--- src/rtl/game_pkg.sv ---
// Shared types and constants for the symbol-counting game controller and its display path.
// Holds the state encoding, field widths and the default period durations.
package game_pkg;

  localparam int LEVEL_W = 5;
  localparam int SEC_W   = 6;

  localparam int PRELIM_SEC_DEF = 3;
  localparam int GAME_SEC_DEF   = 20;
  localparam int ANSWER_SEC_DEF = 10;
  localparam int POST_SEC_DEF   = 3;
  localparam int MAX_LEVEL_DEF  = 19;

  typedef enum logic [2:0] {
    ST_IDLE   = 3'd0,
    ST_PRELIM = 3'd1,
    ST_GAME   = 3'd2,
    ST_ANSWER = 3'd3,
    ST_POST   = 3'd4,
    ST_OVER   = 3'd5
  } game_state_t;

endpackage

--- src/rtl/sec_countdown.sv ---
// Loadable seconds down-counter; decrements on tick, saturates at 0, load has priority.
// expire is combinational so the owner can reload on the same edge the count runs out.
module sec_countdown
  import game_pkg::*;
(
  input  logic             clk,
  input  logic             rst_n,
  input  logic             load,
  input  logic [SEC_W-1:0] loadVal,
  input  logic             tick,
  output logic [SEC_W-1:0] count,
  output logic             expire
);

  logic [SEC_W-1:0] count_q;
  logic [SEC_W-1:0] count_d;

  always_comb begin
    count_d = count_q;
    if (load) begin
      count_d = loadVal;
    end else if (tick && (count_q != '0)) begin
      count_d = count_q - SEC_W'(1);
    end
  end

  always_ff @(posedge clk or negedge rst_n) begin
    if (!rst_n) begin
      count_q <= '0;
    end else begin
      count_q <= count_d;
    end
  end

  assign count  = count_q;
  assign expire = tick && (count_q == SEC_W'(1));

endmodule

--- src/rtl/game_phase_sequencer.sv ---
// Game controller: sequences PRELIM/GAME/ANSWER/POST periods off the 1 Hz pulse and advances the level.
// Every output is a flop or a decode of the registered state; the seconds counter is reloaded on each transition.
module game_phase_sequencer
  import game_pkg::*;
#(
  parameter int PRELIM_SEC = PRELIM_SEC_DEF,
  parameter int GAME_SEC   = GAME_SEC_DEF,
  parameter int ANSWER_SEC = ANSWER_SEC_DEF,
  parameter int POST_SEC   = POST_SEC_DEF,
  parameter int MAX_LEVEL  = MAX_LEVEL_DEF
) (
  input  logic               Clk100M,
  input  logic               reset,
  input  logic               tick1Hz,
  input  logic               start,
  input  logic               answerDone,
  input  logic               answerCorrect,
  output logic               prelimPeriod,
  output logic               gamePeriod,
  output logic               answerPeriod,
  output logic               postPeriod,
  output logic               levelChng,
  output logic [LEVEL_W-1:0] level,
  output logic [SEC_W-1:0]   secondsLeft,
  output logic               lastCorrect,
  output logic               gameOver,
  output logic               gameWon
);

  game_state_t        state_q, state_d;
  logic [LEVEL_W-1:0] level_q, level_d;
  logic               last_q, last_d;
  logic               won_q, won_d;
  logic               over_q, over_d;
  logic               chg_q, chg_d;

  logic               cnt_load;
  logic [SEC_W-1:0]   cnt_load_val;
  logic [SEC_W-1:0]   cnt_count;
  logic               cnt_expire;

  sec_countdown u_sec_countdown (
    .clk     (Clk100M),
    .rst_n   (reset),
    .load    (cnt_load),
    .loadVal (cnt_load_val),
    .tick    (tick1Hz),
    .count   (cnt_count),
    .expire  (cnt_expire)
  );

  always_comb begin
    state_d      = state_q;
    level_d      = level_q;
    last_d       = last_q;
    won_d        = won_q;
    chg_d        = 1'b0;
    cnt_load     = 1'b0;
    cnt_load_val = '0;
    unique case (state_q)
      ST_IDLE, ST_OVER: begin
        if (start) begin
          state_d      = ST_PRELIM;
          level_d      = LEVEL_W'(1);
          won_d        = 1'b0;
          cnt_load     = 1'b1;
          cnt_load_val = SEC_W'(PRELIM_SEC);
        end
      end
      ST_PRELIM: begin
        if (cnt_expire) begin
          state_d      = ST_GAME;
          cnt_load     = 1'b1;
          cnt_load_val = SEC_W'(GAME_SEC);
        end
      end
      ST_GAME: begin
        if (cnt_expire) begin
          state_d      = ST_ANSWER;
          cnt_load     = 1'b1;
          cnt_load_val = SEC_W'(ANSWER_SEC);
        end
      end
      ST_ANSWER: begin
        // A submission on the expiring tick still counts as answered.
        if (answerDone || cnt_expire) begin
          state_d      = ST_POST;
          last_d       = answerDone && answerCorrect;
          cnt_load     = 1'b1;
          cnt_load_val = SEC_W'(POST_SEC);
        end
      end
      ST_POST: begin
        if (cnt_expire) begin
          cnt_load = 1'b1;
          if (last_q && (level_q < LEVEL_W'(MAX_LEVEL))) begin
            state_d      = ST_PRELIM;
            level_d      = level_q + LEVEL_W'(1);
            chg_d        = 1'b1;
            cnt_load_val = SEC_W'(PRELIM_SEC);
          end else begin
            state_d = ST_OVER;
            won_d   = last_q;
          end
        end
      end
      default: begin
        state_d  = ST_IDLE;
        cnt_load = 1'b1;
      end
    endcase
    over_d = (state_d == ST_OVER);
  end

  always_ff @(posedge Clk100M or negedge reset) begin
    if (!reset) begin
      state_q <= ST_IDLE;
      level_q <= '0;
      last_q  <= 1'b0;
      won_q   <= 1'b0;
      over_q  <= 1'b0;
      chg_q   <= 1'b0;
    end else begin
      state_q <= state_d;
      level_q <= level_d;
      last_q  <= last_d;
      won_q   <= won_d;
      over_q  <= over_d;
      chg_q   <= chg_d;
    end
  end

  assign prelimPeriod = (state_q == ST_PRELIM);
  assign gamePeriod   = (state_q == ST_GAME);
  assign answerPeriod = (state_q == ST_ANSWER);
  assign postPeriod   = (state_q == ST_POST);
  assign levelChng    = chg_q;
  assign level        = level_q;
  assign secondsLeft  = cnt_count;
  assign lastCorrect  = last_q;
  assign gameOver     = over_q;
  assign gameWon      = won_q;

endmodule

--- config.mk ---
export PLATFORM = ihp-sg13g2
export DESIGN_NAME = game_phase_sequencer
export DESIGN_NICKNAME = d
export VERILOG_FILES = /design/src/rtl/game_pkg.sv /design/src/rtl/sec_countdown.sv /design/src/rtl/game_phase_sequencer.sv
export SDC_FILE = /design/constraint.sdc
export NUM_CORES = 1
export LEC_CHECK = 0
export BUFFER_PORTS_ARGS = -buffer_cell sg13g2_buf_1
export CELL_PAD_IN_SITES_DETAIL_PLACEMENT = 1
export CELL_PAD_IN_SITES_GLOBAL_PLACEMENT = 1
export CORE_MARGIN = 24
export CORE_UTILIZATION = 45
export CTS_BUF_LIST = sg13g2_buf_16
export CTS_CLUSTER_SIZE = 8
export DETAILED_ROUTE_END_ITERATION = 8
export GPL_ROUTABILITY_DRIVEN = 0
export GPL_TIMING_DRIVEN = 1
export PLACE_DENSITY = 0.86
export SYNTH_ARGS = -nofsm -noshare
export SYNTH_HDL_FRONTEND = slang
export SYNTH_HIERARCHICAL = 1
export SYNTH_SLANG_ARGS = --single-unit
export TNS_END_PERCENT = 20
--- constraint.sdc ---
create_clock -name Clk100M -period 2.3 [get_ports Clk100M]
set_input_delay 0.115 -clock Clk100M [delete_from_list [all_inputs] [get_ports Clk100M]]
set_output_delay 0.115 -clock Clk100M [all_outputs]
set_load 0.03 [all_outputs]
==> results.md, run 1 <==
- Layout overhead on the synthesized area: 19.7%
- Worst-Skew Late Latency: 130 ps
- I/O Buffers: 24
- Cts bufs inserted: 5
- Fin. Hold Viols: 0
- Post-CTS Hold Fix Bufs: 0
- DR pass1 iterations: 5
- Deepest clock path buffer count: 2
- Final TNS setup: 0 ps
- Cell taking the most area after synthesis: dfrbpq_1
- Post-CTS resize count: 0
- Critical path launch point type: register
- DRT Wirelength: 4.42 mm
- MaxCap Viol Count: 0
- Max Clk Rate: 564 MHz
- Actual slew at the worst max-slew pin: 334 ps
- Crit path cell chain: or4_1, nor3_1, mux2_1, nor2_1, a21oi_1, buf_1, nor2b_1, o21ai_1, nand3_1
- CTS tree: done
- Buffers & Inverters on Critical Path: 1
- First-pass GRT wire length: 7.25 mm
- Worst slack, placed: 535 ps
- CP peak stage delay: 310 ps
- Vias per cell: 6.13
- PwrDens: 602 nW/um2
- CP top delay family: simple AND/OR/NAND/NOR gates
- Yosys warns: 4
- Pins over their fanout limit: 0
- Slowest library cell on the worst path: nor3_1
- Share of the synthesized area in the top cell type: 42.5%
- Well Taps: 0
- WP data required: 2310 ps
- Metal3 wire length: 1.93 mm
- Tightest Hold Check Type: primary input to register
- Pins Over Slew Limit: 0
- Num ports: 25
- Rows: 17
- Largest net degree at the start of global routing: 9
- Die X: 116 um
- Via count: 1,103
- Critical Path Fanout Max: 8
- Slew headroom: 86.7%
- DIE AREA: 13,400 um2
- DRC violations left: 0
- Final HPWL DP: 3.42 mm
- Post-route ant nets: 0
- Post-route minimum period: 1770 ps
- Die Y: 116 um
- Status: completed
- Initial Util: 47.7%
- DR WL/cell: 24.5 um
- Final setup viols: 0
- Synthesis-stage register bit count: 18
- Worst endpoint data arrival time: 1780 ps
- Library cells used by synthesis: 28
- Clk root buf: buf_16
- CTS H-tree lvls: 2
- Iteration-0 DRC count of the detailed router: 90
- Dominant cells by area after synthesis: dfrbpq_1 (42%), o21ai_1 (5.2%), nand2_1 (4.5%), a21oi_1 (4.4%), nand3_1 (4.4%)
- Period utilization: 77.0%
- Mapped cell area: 2080 um2
- Nets: 186
- Postcts setup bufs: 0
- Syn_area_per_cell: 14.1 um2
- WS Path Type: register to register
- Most used flip-flop cell after synthesis: dfrbpq_1
- Peak VDD IR: 0.00350 V
- Metal2 wire length: 2.42 mm
- Most common cell after layout, fill and taps aside: buf_1
- CORE AREA: 4350 um2
- Sequential share of the synthesized area: 42.5%
- Clock Sinks: 18
- Worst-path clk slew: 20 ps
- RSZ-0062 raised after global routing: no
- Tot GR Track Use: 4.79%
- Mapped Cells: 147
- Initial antenna violation count: 0
- Leak Pwr: 0.109 uW
- Inserted Diodes: 0
- Most frequent cells in the layout: buf_1 (31), dfrbpq_1 (18), inv_1 (16)
- Crit. End Element: register
- Vias in the first global route: 1,117
- Final worst clock skew: 1.93 ps
- Share of cells above drive strength 1: 4.44%
- Final Worst Setup Slack: 528 ps
- Post-synth net total: 153
- Total gr overflow: 0
- Metal4 WL: 66 um
[registers in the layout (all words and copies together), names as in the netlist]
register,cells
levelChng,1
level,5
u_sec_countdown/count,6
gameWon,1
gameOver,1
lastCorrect,1
state_q,3
[synthesized netlist by cell type (2+ instances only)]
cell type	count
dfrbpq_1	18
inv_1	14
nand2_1	13
o21ai_1	12
a21oi_1	10
nand3_1	10
and2_1	7
nor2_1	7
nor2b_1	7
nand2b_1	6
nor3_1	6
a22oi_1	5
or2_1	5
or4_1	4
and3_1	3
buf_1	3
mux2_1	3
nand4_1	3
nand3b_1	2
[kinds of logic after synthesis]
family | after synthesis | synth area share (%)
mux | 3 | 2.62
compound gates | 28 | 12.8
simple gates | 77 | 34.7
buf+inv | 19 | 6.29
other cells | 1 | 0.350
xor+xnor | 1 | 0.699
flops | 18 | 42.5
[report_power, final]
| group | switching (uW) | total (uW) | internal, uW |
|---|---|---|---|
| logic | 306 | 484 | 179 |
| clock network | 109 | 428 | 318 |
| registers | 53.6 | 582 | 529 |
| total | 468 | 1490 | 1030 |
[routing by layer]
metal | vias to the layer above | track usage [%] | share of wire (%)
Metal4 | 2 | 0 | 1.5
Metal2 | 496 | 12.5 | 55
Metal5 | - | 0 | 0.091
Metal3 | 25 | 7.26 | 44
Metal1 | 580 | - | -
[worst paths after layout]
kind | from | slack, ps | depth (start not counted) | to
worst max-delay path | u_sec_countdown/count[3] | 530 | 9 | u_sec_countdown/count[2]
worst min-delay path | answerCorrect | 160 | 3 | lastCorrect
worst max register to register | u_sec_countdown/count[3] | 530 | 9 | u_sec_countdown/count[2]
worst min register to register | gameWon | 280 | 2 | gameWon
max in group asynchronous | reset | 1770 | 2 | u_sec_countdown/count[2]
min in group asynchronous | reset | 230 | 1 | u_sec_countdown/count[3]
[metrics by stage]
| step | instance area, um2 | hold WS [ps] | power, uW | utilization, % | cells |
|---|---|---|---|---|---|
| after detailed placement | 2250 | 281 | 1070 | 51.6 | 173 |
| after CTS | 2480 | 153 | 1500 | 57.1 | 180 |
| after floorplan | 2080 | 212 | 951 | - | 147 |
| after global placement | 2250 | 273 | 1060 | 51.6 | 173 |
| after global routing | 2480 | 186 | 1580 | 57.1 | 180 |
| final | 2480 | 155 | 1490 | 57.1 | 180 |
[area by class of cell]
type                    instances  area (um2)
clock buffers                   5         227
multi-input cells             109        1060
tie cells                       1        7.26
repair buffers                 31         225
clock inverters                 2        10.9
inverters                      14        76.2
flip-flops and latches         18         882
fillers                       316        1870
[worst reg2reg max path, stage by stage, from the launching register on]
cell,delay (ps)
dfrbpq_1,210
or4_1,260
nor3_1,310
mux2_1,180
nor2_1,40
a21oi_1,230
buf_1,210
nor2b_1,60
o21ai_1,50
nand3_1,90
Power figures use the tool's default switching activity.
==> inputs of run 2 (changes only) <==
--- a/config.mk
+++ b/config.mk
@@ -9,13 +9,13 @@
 export CELL_PAD_IN_SITES_DETAIL_PLACEMENT = 1
 export CELL_PAD_IN_SITES_GLOBAL_PLACEMENT = 1
 export CORE_MARGIN = 24
-export CORE_UTILIZATION = 45
+export CORE_UTILIZATION = 42
 export CTS_BUF_LIST = sg13g2_buf_16
 export CTS_CLUSTER_SIZE = 8
 export DETAILED_ROUTE_END_ITERATION = 8
 export GPL_ROUTABILITY_DRIVEN = 0
 export GPL_TIMING_DRIVEN = 1
-export PLACE_DENSITY = 0.86
+export PLACE_DENSITY = 0.81
 export SYNTH_ARGS = -nofsm -noshare
 export SYNTH_HDL_FRONTEND = slang
 export SYNTH_HIERARCHICAL = 1
==> constraint.sdc (replaced) <==
create_clock -name Clk100M -period 1.78 [get_ports Clk100M]
set_input_delay 0.089 -clock Clk100M [delete_from_list [all_inputs] [get_ports Clk100M]]
set_output_delay 0.089 -clock Clk100M [all_outputs]
set_load 0.03 [all_outputs]
==> run 2 against run 1 <==
Die area up 4.2%. Critical path depth decreased by 1. First-iteration DRC count fell by 22%. Largest cell class unchanged. Worst setup slack worse by 390 ps. Highest routed layer is now Metal4. Clock skew barely moved. Routed wire length rose by 6.4%. Global-route usage is 0.14 points higher.
==> results.md, run 2 (synthesis gave the netlist of run 1 again) <==
- Die Y: 118 um
- Pins over their fanout limit: 0
- Final setup viols: 0
- R2R Path End: level[3]
- WP data required: 1780 ps
- Initial antenna violation count: 0
- Worst-path clk slew: 20 ps
- NetSw: 626 uW
- Post-route ant nets: 0
- Actual slew at the worst max-slew pin: 264 ps
- I/O Buffers: 24
- Nets: 189
- Metal4 WL: 42 um
- Critical Path End: level[3]
- Layout overhead on the synthesized area: 21.1%
- First-pass GRT wire length: 7.69 mm
- Internal Power: 1330 uW
- Reg2reg start: u_sec_countdown/count[3]
- Well Taps: 0
- Metal3 wire length: 2.02 mm
- CTS tree: done
- Final worst clock skew: 2.13 ps
- Worst endpoint data arrival time: 1640 ps
- Most frequent cells in the layout: buf_1 (33), dfrbpq_1 (18), inv_1 (16)
- Deepest clock path buffer count: 2
- RSZ-0062 raised after global routing: no
- Tot GR Track Use: 4.93%
- Via count: 1,109
- PwrDens: 780 nW/um2
- Critical Path Source: u_sec_countdown/count[3]
- Postcts setup bufs: 0
- Metal2 wire length: 2.64 mm
- Crit. End Element: register
- CORE AREA: 4500 um2
- Num ports: 25
- Fin. Hold Viols: 0
- Critical path launch point type: register
- Combinational fraction of design power: 33.2%
- Period utilization: 92.3%
- Clock network power share: 28.4%
- DRC violations left: 0
- Vias in the first global route: 1,205
- Final HPWL DP: 3.74 mm
- Rows: 17
- Iteration-0 DRC count of the detailed router: 70
- Initial Util: 46.1%
- R2R setup slack: 140 ps
- Status: completed
- Die X: 118 um
- Peak VDD IR: 0.00629 V
- Largest net degree at the start of global routing: 9
- Slew headroom: 89.5%
- Pins Over Slew Limit: 0
- Sw Share: 32.0%
- MaxCap Viol Count: 0
- Vias per cell: 6.06
- Leak Pwr: 0.118 uW
- Inserted Diodes: 0
- Most common cell after layout, fill and taps aside: buf_1
- Max reg flops: 6
- DRT Wirelength: 4.70 mm
- Final core occ: 55.8%
- Total gr overflow: 0
- DIE AREA: 14,000 um2
- CTS H-tree lvls: 2
- Final TNS setup: 0 ps
- Post-route minimum period: 1640 ps
- Max Clk Rate: 609 MHz
- Reg2Reg Depth: 8
- Clk root buf: buf_16
- WS Path Type: register to register
- Worst-Skew Late Latency: 130 ps
- DR WL/cell: 25.7 um
- DR pass1 iterations: 4
- Seq pwr share: 38.4%
- Cts bufs inserted: 5
- Tightest Hold Check Type: primary input to register
- Clock Sinks: 18
- Critical Path Fanout Max: 7
- Share of cells above drive strength 1: 5.46%
- HP Start: answerCorrect
## run 2: critical path: stages, from the launching register on
cell,delay [ps]
dfrbpq_1,210
or4_1,270
nor3_1,160
buf_1,180
buf_2,140
nand2_1,80
nor4_1,210
a21oi_1,130
a21oi_1,110
## run 2: final cells by class
class	instances	area, um2
tie	1	7.26
sequential	18	882
fill	337	1990
timing repair buffer	34	249
multi-input combinational	109	1060
clock inverter	2	10.9
clock buffer	5	227
inverter	14	76.2
## run 2: power groups by stage
stage               registers [uW]  clock network [uW]  logic [uW]
detailed placement             756                   0         644
floorplan                      792                   0         437
global placement               753                   0         621
global route                   765                 587         719
CTS                            753                 566         649
finish                         753                 557         650
## run 2: through the flow
step	total power (uW)	area [um2]	setup WS [ps]	hold WS (ps)	cells
4_1_cts	1970	2510	119	125	183
5_1_grt	2070	2510	48.2	152	183
3_5_place_dp	1400	2270	136	273	176
3_3_place_gp	1370	2270	260	272	176
2_1_floorplan	1230	2080	146	186	147
6_report	1960	2510	138	129	183
## run 2: how the worst min path moves through the flow
stage | end | depth (start not counted)
floorplan | gameOver | 0
global placement | lastCorrect | 3
detailed placement | lastCorrect | 3
CTS | lastCorrect | 3
global route | lastCorrect | 3
finish | lastCorrect | 3
## run 2: repair_timing
action / 4_1_cts / 5_1_grt
hold buffers: 0 / 0
gates resized for setup: 0 / 1
setup endpoints to repair: 0 / 2
## run 2: layer usage
layer	part of all wire [%]	vias to the layer above	GRT usage (%)
Metal3	43	12	7.81
Metal4	0.89	0	0
Metal1	-	583	-
Metal5	0	-	0
Metal2	56	514	12.5
==> inputs of run 3 (changes only) <==
--- a/config.mk
+++ b/config.mk
@@ -8,9 +8,9 @@
 export BUFFER_PORTS_ARGS = -buffer_cell sg13g2_buf_1
 export CELL_PAD_IN_SITES_DETAIL_PLACEMENT = 1
 export CELL_PAD_IN_SITES_GLOBAL_PLACEMENT = 1
+export CORE_ASPECT_RATIO = 0.8
 export CORE_MARGIN = 24
 export CORE_UTILIZATION = 42
-export CTS_BUF_LIST = sg13g2_buf_16
 export CTS_CLUSTER_SIZE = 8
 export DETAILED_ROUTE_END_ITERATION = 8
 export GPL_ROUTABILITY_DRIVEN = 0
==> run 3 against run 2 <==
Die area up 0.30%. Register-to-register slack better by 80 ps. First-iteration DRC count down 34%. Worst setup slack better by 80 ps. Via count up 2.3%. Largest power group unchanged. Sequential share of layout area up 2.1 points.
==> results.md, run 3 (synthesis gave the netlist of run 1 again) <==
- Status: completed
- Fin. Hold Viols: 0
- DRC violations left: 0
- Post-CTS resize count: 0
- Cts bufs inserted: 5
- Crit. End Element: register
- Hold Path Cell Cnt: 3
- Instance count on the critical path: 7
- Seq pwr share: 46.1%
- Share of cells above drive strength 1: 5.43%
- CTS H-tree lvls: 2
- Most common cell after layout, fill and taps aside: buf_1
- CP top delay family: simple AND/OR/NAND/NOR gates
- Critical path launch point type: register
- Initial Util: 46.8%
- Post-CTS Hold Fix Bufs: 0
- Clock Sinks: 18
- DR WL/cell: 26.6 um
- WS Path Type: register to register
- Final TNS setup: 0 ps
- Well Taps: 0
- Crit path cell chain: or4_1, nor3_2, nand4_1, o21ai_1, nand2b_1, inv_1, a22oi_1
- Rows: 15
- RSZ-0062 raised after global routing: no
- Inserted Diodes: 0
- Max Clk Rate: 640 MHz
- PwrDens: 687 nW/um2
- Nets: 190
- Worst-path clk slew: 40 ps
- Multi-input logic area: 1070 um2
- First-pass GRT wire length: 7.75 mm
- Combinational fraction of design power: 41.1%
- Post-route ant nets: 0
- Internal Power: 1030 uW
- Tot GR Track Use: 4.98%
- DRT Wirelength: 4.89 mm
- Die X: 127 um
- Vias in the first global route: 1,207
- Total power: 1630 uW
- Initial antenna violation count: 0
- Final setup viols: 0
- Period utilization: 87.8%
- Die Y: 111 um
- CP peak stage delay: 320 ps
- Actual slew at the worst max-slew pin: 284 ps
- Slew headroom: 88.7%
- Clock network power share: 12.8%
- NetSw: 600 uW
- Layout overhead on the synthesized area: 14.2%
- Iteration-0 DRC count of the detailed router: 46
- CTS tree: done
- Slowest library cell on the worst path: nand4_1
- Num ports: 25
- Clk root buf: buf_4
- Worst-Skew Late Latency: 190 ps
- DR pass1 iterations: 4
- Max reg flops: 6
- Largest net degree at the start of global routing: 9
- Most frequent cells in the layout: buf_1 (35), dfrbpq_1 (18), inv_1 (16)
- MaxCap Viol Count: 0
- Reg2Reg Depth: 7
- FILL cells: 334
- Tightest Hold Check Type: primary input to register
- Worst endpoint data arrival time: 1620 ps
- CORE AREA: 4440 um2
- Via count: 1,135
- Postcts setup bufs: 0
- Buffers & Inverters on Critical Path: 1
- Vias per cell: 6.17
- Total gr overflow: 0
- Final HPWL DP: 3.92 mm
- Leak Pwr: 0.119 uW
- Pins over their fanout limit: 0
- Pins Over Slew Limit: 0
- Deepest clock path buffer count: 2
- WP data required: 1840 ps
- Final worst clock skew: 6.28 ps
- Critical Path Fanout Max: 6
- Register area: 882 um2
- DIE AREA: 14,000 um2
- I/O Buffers: 24
- Peak VDD IR: 0.00729 V
- Final core occ: 53.5%
- Post-route minimum period: 1560 ps
- Sw Share: 36.8%
-- run 3: final timing paths --
check	from	endpoint	slack [ps]
worst max-delay path	u_sec_countdown/count[3]	u_sec_countdown/count[0]	220
worst min-delay path	answerCorrect	lastCorrect	70
worst max register to register	u_sec_countdown/count[3]	u_sec_countdown/count[0]	220
worst min register to register	gameWon	gameWon	300
max in group asynchronous	reset	level[2]	1300
min in group asynchronous	reset	u_sec_countdown/count[4]	190
-- run 3: per-stage QoR --
stage | hold slack (ps) | worst slack [ps] | area, um2 | instances
after floorplan | 186 | 146 | 2080 | 147
after global placement | 277 | 201 | 2280 | 177
after detailed placement | 275 | 51.9 | 2280 | 177
after CTS | 62.2 | 30.8 | 2360 | 184
after global routing | 73.4 | 52.9 | 2370 | 184
final | 73.6 | 218 | 2370 | 184
-- run 3: area by class of cell --
cell class	instances	area share, %
multi-input combinational	109	45.1
sequential	18	37.2
timing repair buffer	35	10.7
inverter	14	3.21
clock buffer	5	3.06
clock inverter	2	0.459
tie	1	0.306
-- run 3: metal layers --
| metal | GRT usage [%] | wire, um |
|---|---|---|
| Metal2 | 11.8 | 2570 |
| Metal3 | 8.48 | 2260 |
| Metal4 | 0 | 62 |
| Metal5 | 0 | 0 |
-- run 3: worst reg2reg max path, delay by kind of cell (launching register included) --
kind,cells,stage delay (ps)
DFF,1,220
buffers and inverters,1,40
AOI/OAI and AO/OA,2,270
and+or+nand+nor,4,900
-- run 3: power by group through the flow --
stage / clock (uW) / sequential [uW] / combinational (uW)
finish: 208 / 751 / 670
global route: 232 / 763 / 740
CTS: 214 / 750 / 661
detailed placement: 0 / 759 / 656
global placement: 0 / 752 / 627
floorplan: 0 / 792 / 437
